### config.mk
export PLATFORM = asap7
export DESIGN_NAME = uart_tx_arbiter
export DESIGN_NICKNAME = d
export VERILOG_FILES = /design/src/rtl/uart_tx_arbiter.sv
export SDC_FILE = /design/constraint.sdc
export NUM_CORES = 1
export LEC_CHECK = 0
export BUFFER_PORTS_ARGS = -buffer_cell BUFx4_ASAP7_75t_R
export CAP_MARGIN = 30
export CORE_MARGIN = 0.5
export CORE_UTILIZATION = 45
export CORNER = TC
export CTS_CLUSTER_SIZE = 10
export DETAILED_ROUTE_END_ITERATION = 16
export PLACE_DENSITY_LB_ADDON = 0.12
export SETUP_SLACK_MARGIN = 50.0
export SYNTH_ARGS = -nofsm -noshare
export SYNTH_HDL_FRONTEND = slang
export SYNTH_SLANG_ARGS = --single-unit
### constraint.sdc
# times in ps, capacitances in fF
create_clock -name CLOCK_50 -period 365 [get_ports CLOCK_50]
set_input_delay 18.25 -clock CLOCK_50 [delete_from_list [all_inputs] [get_ports CLOCK_50]]
set_output_delay 18.25 -clock CLOCK_50 [all_outputs]
set_load 5 [all_outputs]
### src/rtl/uart_tx_arbiter.sv
// Round-robin arbiter and frame sequencer for a shared UART transmit shift register.
// Define UART_TX_ARB_FIXED_PRI_EN for fixed priority (lowest asserted index wins).
//
// state   | meaning
// --------+------------------------------------------------------------
// S_IDLE  | no owner; arbitrate among req, latch winner's byte
// S_LOAD  | one-cycle parallel-load strobe, counters cleared
// S_WAIT  | bit-period timer running (CLKS_PER_BIT-1 cycles)
// S_SHIFT | one-cycle shift strobe, advance bit counter
// S_DONE  | one-cycle done pulse to the owner, release grant
module uart_tx_arbiter #(
  parameter int NUM_REQ      = 4,
  parameter int CLKS_PER_BIT = 434,
  parameter int FRAME_BITS   = 10
) (
  input  logic                 CLOCK_50,
  input  logic                 Reset,
  input  logic [NUM_REQ-1:0]   req,
  input  logic [8*NUM_REQ-1:0] data_in,
  output logic [NUM_REQ-1:0]   grant,
  output logic [NUM_REQ-1:0]   done,
  output logic [7:0]           tx_data,
  output logic                 load,
  output logic                 enable,
  output logic                 busy
);

  localparam int IDX_W = $clog2(NUM_REQ);
  localparam int PER_W = (CLKS_PER_BIT > 2) ? $clog2(CLKS_PER_BIT) : 1;
  localparam int BIT_W = $clog2(FRAME_BITS + 1);

  typedef enum logic [2:0] {
    S_IDLE  = 3'd0,
    S_LOAD  = 3'd1,
    S_WAIT  = 3'd2,
    S_SHIFT = 3'd3,
    S_DONE  = 3'd4
  } state_t;

  state_t             state_q, state_d;
  logic [NUM_REQ-1:0] grant_q;
  logic [7:0]         tx_data_q;
  logic [PER_W-1:0]   per_cnt;
  logic [BIT_W-1:0]   bit_cnt;
  logic               win_found;
  logic [IDX_W-1:0]   win_idx;
  logic [IDX_W-1:0]   cand_idx;
  int                 cand;

`ifndef UART_TX_ARB_FIXED_PRI_EN
  logic [IDX_W-1:0]   rr_ptr;
  logic [IDX_W-1:0]   owner_q;
`endif

  // Scan from the pointer upward so the last owner has lowest priority.
  always_comb begin
    win_found = 1'b0;
    win_idx   = '0;
    cand      = 0;
    cand_idx  = '0;
    for (int i = 0; i < NUM_REQ; i++) begin
`ifdef UART_TX_ARB_FIXED_PRI_EN
      cand = i;
`else
      cand = (int'(rr_ptr) + i) % NUM_REQ;
`endif
      cand_idx = IDX_W'(cand);
      if (!win_found && req[cand_idx]) begin
        win_found = 1'b1;
        win_idx   = cand_idx;
      end
    end
  end

  always_ff @(posedge CLOCK_50 or posedge Reset) begin
    if (Reset) state_q <= S_IDLE;
    else       state_q <= state_d;
  end

  always_comb begin
    state_d = state_q;
    load    = 1'b0;
    enable  = 1'b0;
    done    = '0;
    busy    = 1'b1;
    case (state_q)
      S_IDLE: begin
        busy = 1'b0;
        if (win_found) state_d = S_LOAD;
      end
      S_LOAD: begin
        load    = 1'b1;
        state_d = S_WAIT;
      end
      S_WAIT: begin
        if (per_cnt == PER_W'(CLKS_PER_BIT - 2)) state_d = S_SHIFT;
      end
      S_SHIFT: begin
        enable  = 1'b1;
        state_d = (bit_cnt == BIT_W'(FRAME_BITS - 1)) ? S_DONE : S_WAIT;
      end
      S_DONE: begin
        done    = grant_q;
        state_d = S_IDLE;
      end
      default: begin
        state_d = S_IDLE;
      end
    endcase
  end

  always_ff @(posedge CLOCK_50 or posedge Reset) begin
    if (Reset) begin
      grant_q   <= '0;
      tx_data_q <= '0;
      per_cnt   <= '0;
      bit_cnt   <= '0;
    end else begin
      case (state_q)
        S_IDLE: begin
          if (win_found) begin
            grant_q   <= NUM_REQ'(1) << win_idx;
            tx_data_q <= data_in[{win_idx, 3'b000} +: 8];
          end
        end
        S_LOAD: begin
          per_cnt <= '0;
          bit_cnt <= '0;
        end
        S_WAIT: begin
          per_cnt <= per_cnt + PER_W'(1);
        end
        S_SHIFT: begin
          per_cnt <= '0;
          bit_cnt <= bit_cnt + BIT_W'(1);
        end
        S_DONE: begin
          grant_q <= '0;
        end
        default: begin
          grant_q <= '0;
        end
      endcase
    end
  end

`ifndef UART_TX_ARB_FIXED_PRI_EN
  always_ff @(posedge CLOCK_50 or posedge Reset) begin
    if (Reset) begin
      rr_ptr  <= '0;
      owner_q <= '0;
    end else begin
      if (state_q == S_IDLE && win_found) owner_q <= win_idx;
      if (state_q == S_DONE)
        rr_ptr <= (owner_q == IDX_W'(NUM_REQ - 1)) ? '0 : owner_q + IDX_W'(1);
    end
  end
`endif

  assign grant   = grant_q;
  assign tx_data = tx_data_q;

endmodule

==> impl_metrics.json, run 1 <==
{
  "outcome": "completed",
  "syn_area_um2": 30.8,
  "reg2regPathDepth": 5,
  "synth_flop_cell": "DFFASRHQNx1",
  "grt_max_degree": 33,
  "end_kind": "flip-flop",
  "ys_top_cells_by_area": "DFFASRHQNx1 39%, OA211x2 12%, AO21x1 8.2%",
  "grt_use_total": 0.0943,
  "chipHeight_um": 9.27,
  "grt_pass1_wl_mm": 1.07,
  "postCtsResizedCells": 0,
  "period_minus_slack_ps": 307,
  "seq_area_um2": 12.1,
  "rows": 30,
  "multi_input_area_um2": 16.0,
  "yosysTopAreaCell": "DFFASRHQNx1",
  "dpl.hpwl_um": 479,
  "critPathArrivalTime_ps": 341,
  "synth_cells": 237,
  "wl_m4_um": 63,
  "slew_headroom": 0.658,
  "hold_violations": 0,
  "ys_types": 26,
  "final_common_cell": "BUFx4",
  "drt-pass1-iter-count": 2,
  "coreArea_um2": 66.5,
  "clk_pin_slew_worst_paths_ps": 36,
  "grt_pass1_vias": 2499,
  "area.growth.synth_to_final_pct": 29.0,
  "cts_tree": "built",
  "cp_max_fo": 12,
  "drtIter0Drc": 54,
  "viasPerCell": 6.86,
  "ys_seq_area_frac": 0.394,
  "setup_tns_ps": 0,
  "cts_sinks": 32,
  "cts_max_level": 2,
  "crit_type": "flip-flop to flip-flop",
  "vias": 2628,
  "cts_max_path_buffers": 2,
  "setup.worst_path.start_class": "flip-flop",
  "drive_gt1_frac": 0.384,
  "final_max_slew_viol_count": 0,
  "fin_nets": 360,
  "clk_latency_ps": 53,
  "n_fill_cell": 418,
  "fmax_mhz": 3260,
  "grt_setup_unrepaired": "false",
  "wl_per_cell_um": 1.66,
  "cellLeakagePower_uw": 0.0304,
  "p_per_area_nw_per_um2": 8560,
  "fin_crit_sh": 0.842,
  "cts-hold-fix-buffers": 0,
  "peakVddDrop_v": 0.00222,
  "io_pins": 57,
  "grt_overflow_total": 0,
  "crit_required_ps": 399,
  "port_buffers": 56,
  "final_cell_mix": "56 x BUFx4, 34 x INVx1, 33 x OA211x2",
  "diodes": 0,
  "start_util": 0.463,
  "finalSetupViolations": 0,
  "route.detailed.drc": 0,
  "syn_avg_cell_area_um2": 0.130,
  "m3_length_um": 298,
  "synth_top_area_frac": 0.394,
  "die_w_um": 9.27,
  "root_buffer": "BUFx2",
  "fin_util": 0.598,
  "routedLengthm2_um": 253,
  "die_area_um2": 86.0,
  "cts_made_buffers": 5,
  "drt-total-wl_um": 635,
  "ys_async_sr_fraction": 1.00,
  "gp_congestion": 0.547,
  "max-cap-violations": 0,
  "hold_class": "primary input to asynchronous set/reset pin",
  "ys_warn_count": 1,
  "post-cts-setup-buffer-count": 0,
  "detail-route-antenna-nets": 0,
  "worst_pin_slew_ps": 109,
  "ys_ff_latch": 32,
  "fin_skew_ps": 6.57
}
-- worst paths after layout --
path / startpoint / slack, ps / endpoint
max: rr_ptr[1]$_DFFE_PP0P_ / 58 / tx_data[0]$_DFFE_PP0P_
min: Reset / 1 / per_cnt[4]$_DFFE_PP0P_
max reg2reg: rr_ptr[1]$_DFFE_PP0P_ / 58 / tx_data[0]$_DFFE_PP0P_
min in group CLOCK_50: data_in[29] / 17 / tx_data[5]$_DFFE_PP0P_
max in group asynchronous: Reset / 331 / bit_cnt[1]$_DFFE_PP0P_
min reg2reg: owner_q[1]$_DFFE_PP0P_ / 57 / owner_q[1]$_DFFE_PP0P_
-- report_power, final --
group          switching [uW]  leakage [uW]  total, uW  internal (uW)
logic                    59.0        0.0240        128           69.2
registers                21.9       0.00541        135            113
clock network            38.4       0.00108       77.0           38.5
-- critical path, stage by stage (launching register included) --
cell and delay (ps):
DFFASRHQNx1 88, INVx1 35, AOI21x1 16, OA211x2 51
NAND2x1 51, OA211x2 41
-- area by class of cell --
cell class | instances | area share
well taps | 60 | 0.0440
multi-input cells | 156 | 0.401
flip-flops and latches | 32 | 0.305
clock inverters | 1 | 0.00257
tie cells | 32 | 0.0352
clock buffers | 7 | 0.0194
repair buffers | 61 | 0.155
inverters | 34 | 0.0374
-- cells in the mapped netlist, drive strengths merged, types with 2 or more instances --
cell type  number
INV            34
OA211          33
DFFASRHQN      32
AO21           29
BUF            14
NAND2          14
OR4            13
NOR2           11
OAI21           9
OA21            8
AND2            7
AND3            6
AO32            6
OR3             5
OR2             4
AND4            3
AO22            2
AOI21           2
-- layer usage --
| metal | track usage | vias to the layer above | share of wire |
|---|---|---|---|
| M1 | - | 986 | - |
| M2 | 0.222 | 1440 | 0.40 |
| M3 | 0.182 | 171 | 0.47 |
| M4 | 0.0346 | 31 | 0.099 |
| M5 | 0.0242 | 0 | 0.030 |
| M6 | 0 | 0 | 0 |
| M7 | 0 | - | 0 |
-- state kept, by name, summed over array words and instances (netlist names) --
name,cells
per_cnt,9
tx_data,8
bit_cnt,4
grant,4
state_q,3
owner_q,2
rr_ptr,2
-- logic make-up after synthesis --
family                 share of synthesized area
XOR/XNOR                                 0.00521
AO/OA/AOI/OAI                              0.324
buffers and inverters                     0.0871
AND/OR/NAND/NOR                            0.188
flip-flops                                 0.394
other                                    0.00142
-- stage by stage --
| stage | worst slack, ps | std cells | hold WS (ps) | area (um2) | total power, uW |
|---|---|---|---|---|---|
| after floorplan | 93.8 | 268 | 55.2 | 32.2 | 231 |
| after global placement | 77.8 | 375 | 59.7 | 38.9 | 265 |
| after detailed placement | 72.1 | 375 | 59.6 | 38.9 | 266 |
| after CTS | 64.3 | 383 | 3.40 | 39.7 | 341 |
| after global routing | 50.6 | 383 | 2.77 | 39.7 | 351 |
| final | 57.8 | 383 | 1.34 | 39.7 | 340 |
No activity file was read; power rests on OpenSTA's default activity.
==> inputs of run 2 (changes only) <==
==> constraint.sdc (replaced) <==
# times in ps, capacitances in fF
create_clock -name CLOCK_50 -period 300 [get_ports CLOCK_50]
set_input_delay 15 -clock CLOCK_50 [delete_from_list [all_inputs] [get_ports CLOCK_50]]
set_output_delay 15 -clock CLOCK_50 [all_outputs]
set_load 5 [all_outputs]
==> run 2 against run 1 <==
Effect of this change: register-to-register slack worse by 31 ps; sequential share of layout area shrank 2.4 points; wire length rose by 11%; global-route usage is 0.59 points higher; the flow now finishes with violations (negative hold slack); worst setup slack worse by 31 ps; total power increased by 22%; worst hold slack got worse by 2.5 ps.
==> impl_metrics.json, run 2 (synthesis results as in run 1) <==
{
  "cts_tree": "built",
  "cts_max_level": 2,
  "drt-pass1-iter-count": 4,
  "period_minus_slack_ps": 273,
  "fin_ws_ps": 26.9,
  "drt-total-wl_um": 704,
  "chipHeight_um": 9.27,
  "die_w_um": 9.27,
  "fmax_mhz": 3660,
  "dpl.hpwl_um": 476,
  "hold_violations": 2,
  "wl_per_cell_um": 1.71,
  "crit_path_max_incr_delay_ps": 78,
  "grt_setup_unrepaired": "true",
  "detail-route-antenna-nets": 0,
  "setup.worst_path.start_class": "flip-flop",
  "gp_congestion": 0.525,
  "setup_tns_ps": 0,
  "end_kind": "flip-flop",
  "coreArea_um2": 66.5,
  "area.growth.synth_to_final_pct": 40.0,
  "final_cell_mix": "50 x BUFx4, 34 x OA211x2, 32 x INVx1, 32 x DFFASRHQNx1, 32 x TIEHIx1",
  "cp_common_cell": "OA211x2",
  "hold_class": "primary input to asynchronous set/reset pin",
  "grt_pass1_vias": 2442,
  "peakVddDrop_v": 0.00315,
  "start_util": 0.463,
  "drtIter0Drc": 77,
  "fin_util": 0.649,
  "regMostFlops": "per_cnt",
  "rows": 30,
  "root_buffer": "BUFx2",
  "port_buffers": 56,
  "cp_max_fo": 7,
  "reg2regPathDepth": 6,
  "slowest_stage": "DFFASRHQNx1",
  "fin_nets": 389,
  "crit_chain": "BUFx3 -> AOI221x1 -> BUFx6f -> OA211x2 -> OR4x1 -> OA211x2",
  "n_fill_cell": 396,
  "route.detailed.drc": 0,
  "final_common_cell": "BUFx4",
  "fin_cells": 411,
  "grt_use_total": 0.100,
  "critPathArrivalTime_ps": 318,
  "grt_overflow_total": 0,
  "dp.cells": 379,
  "outcome": "finished, violations left",
  "largest_register_ff_count": 9,
  "clk_latency_ps": 50,
  "cts_sinks": 32,
  "diodes": 0,
  "cts_made_buffers": 5,
  "finalSetupViolations": 0,
  "cts_max_path_buffers": 2,
  "fin_skew_ps": 4.44,
  "grt_pass1_wl_mm": 1.11,
  "final_max_slew_viol_count": 0,
  "clk_pin_slew_worst_paths_ps": 30,
  "p_per_area_nw_per_um2": 9610,
  "drive_gt1_frac": 0.459,
  "grt_max_degree": 33,
  "cellLeakagePower_uw": 0.0370,
  "timing.rr.end": "tx_data[7]$_DFFE_PP0P_",
  "io_pins": 57,
  "crit_type": "flip-flop to flip-flop",
  "cts-hold-fix-buffers": 0,
  "worst_pin_slew_ps": 105,
  "max-cap-violations": 0,
  "violations": "negative hold slack",
  "crit_required_ps": 345,
  "reg2reg_slack_ps": 27,
  "viasPerCell": 6.66,
  "fin_crit_sh": 0.910,
  "vias": 2736,
  "rr_startpoint": "rr_ptr[1]$_DFFE_PP0P_",
  "slew_headroom": 0.671,
  "dp_slack_ps": 24.8,
  "hold_ws_ps": -1.11,
  "die_area_um2": 86.0
}
run 2: cell types whose count changed in the layout (fill, tap and decap cells not counted), sizes merged:
cell   previous run  this run
BUF              68        95
INV              35        34
AO221             1         2
OA211            33        34
run 2: worst max-delay path by stage:
stage	from	to	slack, ps	depth (start not counted)
2_1_floorplan	per_cnt[0]$_DFFE_PP0P_	per_cnt[8]$_DFFE_PP0P_	30	5
3_3_place_gp	rr_ptr[0]$_DFFE_PP0P_	grant[0]$_DFFE_PP0P_	27	5
3_5_place_dp	rr_ptr[1]$_DFFE_PP0P_	tx_data[7]$_DFFE_PP0P_	25	5
4_1_cts	rr_ptr[1]$_DFFE_PP0P_	tx_data[7]$_DFFE_PP0P_	28	6
5_1_grt	rr_ptr[1]$_DFFE_PP0P_	tx_data[7]$_DFFE_PP0P_	21	6
6_report	rr_ptr[1]$_DFFE_PP0P_	tx_data[7]$_DFFE_PP0P_	27	6
run 2: per-layer routing:
layer | track usage | routed length, um | share of wire | up-vias
M6 | 0 | 0 | 0 | 0
M2 | 0.244 | 252 | 0.36 | 1448
M3 | 0.190 | 343 | 0.49 | 204
M1 | - | - | - | 1050
M7 | 0 | 0 | 0 | -
M4 | 0.0384 | 91 | 0.13 | 34
M5 | 0.0192 | 17 | 0.024 | 0
run 2: cell type report:
type | count | area [um2] | share of cell area
Tap cell | 60 | 1.75 | 0.0406
Clock buffer | 7 | 0.642 | 0.0149
Tie cell | 32 | 1.40 | 0.0325
Timing Repair Buffer | 88 | 8.98 | 0.208
Inverter | 34 | 1.53 | 0.0355
Sequential cell | 32 | 12.1 | 0.281
Multi-Input combinational cell | 158 | 16.7 | 0.387
run 2: per-stage QoR:
stage | cell area [um2] | total power (uW)
5_1_grt | 43.1 | 428
6_report | 43.1 | 414
3_3_place_gp | 39.3 | 325
4_1_cts | 42.1 | 409
2_1_floorplan | 32.3 | 281
3_5_place_dp | 39.3 | 326
run 2: where the power goes:
part | internal, uW | total, uW | leakage, uW | switching [uW]
sequential | 138 | 161 | 0.00541 | 22.9
combinational | 97.8 | 179 | 0.0309 | 81.1
clock | 34.1 | 74.6 | 0.000716 | 40.5
total | 270 | 414 | 0.0370 | 144
run 2: critical path: cells and delay by family, from the launching register on:
family | cells | cell delay (ps)
buffers and inverters | 2 | 59
AO/OA/AOI/OAI | 3 | 92
AND/OR/NAND/NOR | 1 | 37
flip-flops | 1 | 78
run 2: what timing repair did:
item	4_1_cts	5_1_grt
resized for setup	11	16
setup endpoints to repair	22	21
setup buffers	18	5
gates cloned	1	1
pin swaps	17	10
==> inputs of run 3 (changes only) <==
--- a/config.mk
+++ b/config.mk
@@ -5,6 +5,7 @@
 export SDC_FILE = /design/constraint.sdc
 export NUM_CORES = 1
 export LEC_CHECK = 0
+export ABC_AREA = 1
 export BUFFER_PORTS_ARGS = -buffer_cell BUFx4_ASAP7_75t_R
 export CAP_MARGIN = 30
 export CORE_MARGIN = 0.5
==> run 3 against run 2 <==
Effect of this change: non-clock buffer count rose by 22; cell count rose by 17%; wire length fell by 7.0%; die area rose by 14%; the flow finishes with violations (negative setup slack); clock skew rose by 0.82 ps; critical path depth rose by 5; utilization rose by 0.58 points; total power fell by 39%; combinational power fell by 54%; worst setup slack got worse by 54 ps; clock power rose by 7.9%.
==> impl_metrics.json, run 3 <==
{
  "rows": 32,
  "ys_ff_latch": 32,
  "cts_max_level": 2,
  "syn_avg_cell_area_um2": 0.128,
  "crit_type": "flip-flop to flip-flop",
  "io_pins": 57,
  "slew_headroom": 0.703,
  "drive_gt1_frac": 0.349,
  "clk_latency_ps": 51,
  "grt_setup_unrepaired": "true",
  "placed_cell_area_um2": 47.0,
  "peakVddDrop_v": 0.00148,
  "hold_ws_ps": 3.38,
  "hold_class": "primary input to asynchronous set/reset pin",
  "routedLengthm2_um": 259,
  "coreArea_um2": 76.0,
  "area.growth.synth_to_final_pct": 39.9,
  "wl_per_cell_um": 1.36,
  "cts_sinks": 32,
  "grt_pass1_wl_mm": 1.09,
  "wl_m4_um": 46,
  "synth_top_area_frac": 0.341,
  "clk_pin_slew_worst_paths_ps": 32,
  "ys_seq_area_frac": 0.341,
  "fin_ws_ps": -27.6,
  "ys_async_sr_fraction": 1.00,
  "gp_congestion": 0.527,
  "worst_pin_slew_ps": 95.1,
  "viasPerCell": 5.68,
  "setup.worst_path.start_class": "flip-flop",
  "synthTopCellsByCount": "47 x INVx1, 44 x NOR2x1, 37 x NAND2x1, 32 x DFFASRHQNx1, 31 x OAI21x1",
  "crit_required_ps": 332,
  "synth_flop_cell": "DFFASRHQNx1",
  "fin_skew_ps": 5.26,
  "grt_use_total": 0.0851,
  "violations": "negative setup slack",
  "final_area_um2": 49.8,
  "synth_cells": 278,
  "critPathArrivalTime_ps": 359,
  "hold_violations": 0,
  "total_power_uw": 252,
  "detail-route-antenna-nets": 0,
  "drt-total-wl_um": 655,
  "cts_made_buffers": 5,
  "cellLeakagePower_uw": 0.0431,
  "dpl.hpwl_um": 526,
  "route.detailed.drc": 0,
  "ys_warn_count": 1,
  "regMostFlops": "per_cnt",
  "yosysTopAreaCell": "DFFASRHQNx1",
  "reg2regPathDepth": 11,
  "grt_pass1_vias": 2631,
  "finalSetupViolations": 14,
  "grt_overflow_total": 0,
  "drt-pass1-iter-count": 2,
  "syn_area_um2": 35.6,
  "period_minus_slack_ps": 328,
  "ys_types": 33,
  "p_sw_frac": 0.346,
  "vias": 2736,
  "chipHeight_um": 9.89,
  "root_buffer": "BUFx2",
  "switchingPower_uw": 87.3,
  "drtIter0Drc": 50,
  "fmax_mhz": 3050,
  "largest_register_ff_count": 9,
  "die_area_um2": 97.9,
  "cts_tree": "built",
  "ys_top_cells_by_area": "DFFASRHQNx1 34%, NOR2x1 11%, OAI21x1 10%",
  "max-cap-violations": 0,
  "power.internal_uw": 165,
  "yosysMostFrequentCell": "INVx1",
  "fin_nets": 456,
  "fin_crit_sh": 1.09,
  "grt_max_degree": 33,
  "final_cell_mix": "54 x BUFx4, 44 x INVx1, 43 x NOR2x1",
  "m3_length_um": 329,
  "p_seq_frac": 0.355,
  "final_max_slew_viol_count": 0,
  "die_w_um": 9.89,
  "final_common_cell": "BUFx4",
  "p_comb_frac": 0.325,
  "port_buffers": 56,
  "start_util": 0.468,
  "power_frac_clock": 0.319,
  "diodes": 0,
  "cp_max_fo": 14,
  "p_per_area_nw_per_um2": 5070,
  "fin_util": 0.655,
  "outcome": "finished, violations left",
  "end_kind": "flip-flop",
  "cts_max_path_buffers": 2
}
run 3: changes by cell type in the layout (fill, tap and decap cells not counted), moves of 7 or more:
cell / previous run / this run
OA211x2: 34 / 1
AO21x1: 29 / 8
OR4x1: 13 / 1
AOI211x1: 1 / 8
NAND2x1: 11 / 36
OAI21x1: 9 / 31
NOR2x1: 8 / 43
INVx1: 32 / 44
NAND3x1: 0 / 8
BUFx2: 6 / 13
OA21x2: 8 / 1
BUFx3: 26 / 36
run 3: what timing repair did:
item | in CTS | in global routing
hold endpoints to repair | 8 | 0
endpoints found under the setup margin | 23 | 24
setup buffers | 10 | 4
pin swaps | 6 | 9
hold buffers | 8 | 0
gates resized for setup | 2 | 7
run 3: layout make-up:
class | instances | area (um2)
Tap cell | 64 | 1.87
Fill cell | 448 | 26.3
Multi-Input combinational cell | 187 | 20.4
Inverter | 50 | 2.30
Sequential cell | 32 | 12.1
Timing Repair Buffer | 110 | 10.9
Tie cell | 32 | 1.40
Clock buffer | 7 | 0.714
run 3: final timing paths:
path | from | slack [ps] | end
min in group CLOCK_50 | data_in[22] | 6 | tx_data[6]$_DFFE_PP0P_
worst max-delay path | rr_ptr[0]$_DFFE_PP0P_ | -28 | tx_data[4]$_DFFE_PP0P_
worst min register to register | per_cnt[8]$_DFFE_PP0P_ | 60 | per_cnt[8]$_DFFE_PP0P_
worst max register to register | rr_ptr[0]$_DFFE_PP0P_ | -28 | tx_data[4]$_DFFE_PP0P_
max in group asynchronous | Reset | 269 | rr_ptr[0]$_DFFE_PP0P_
worst min-delay path | Reset | 3 | grant[2]$_DFFE_PP0P_
run 3: per-stage QoR:
stage	setup TNS (ps)	setup slack, ps	std cells
6_report	-285	-27.6	482
5_1_grt	-463	-41.9	482
4_1_cts	-312	-29.8	478
3_5_place_dp	-295	-29.7	453
3_3_place_gp	-234	-22.9	453
2_1_floorplan	-520	-48.2	309
run 3: logic make-up after synthesis:
kind of cell	share of synthesized area
AO/OA/AOI/OAI	0.246
XOR/XNOR	0.0184
buffers and inverters	0.0893
flip-flops	0.341
other	0.00123
AND/OR/NAND/NOR	0.304
run 3: power groups by stage:
stage                     Clock [uW]  Sequential (uW)  Combinational (uW)
after global routing            84.1             89.7                86.0
after floorplan                    0             92.2                49.1
after CTS                       81.1             89.6                82.5
after global placement             0             92.3                80.3
final                           80.5             89.6                82.0
after detailed placement           0             92.4                80.6
run 3: worst max-delay path: stages (launching register included):
cell	delay (ps)
DFFASRHQNx1	67
BUFx6f	28
XOR2x1	39
INVx3	16
NAND2x2	16
NAND2x2	16
OAI21x1	23
OAI21x1	22
BUFx6f	31
NOR2x1	15
AOI211x1	13
OAI21x1	16
run 3: routing by layer:
layer / up-vias / global-route usage / part of all wire
M4: 28 / 0.0240 / 0.070
M5: 0 / 0.0263 / 0.031
M3: 118 / 0.176 / 0.50
M2: 1446 / 0.188 / 0.40
M1: 1144 / - / -
M6: 0 / 0 / 0
M7: - / 0 / 0
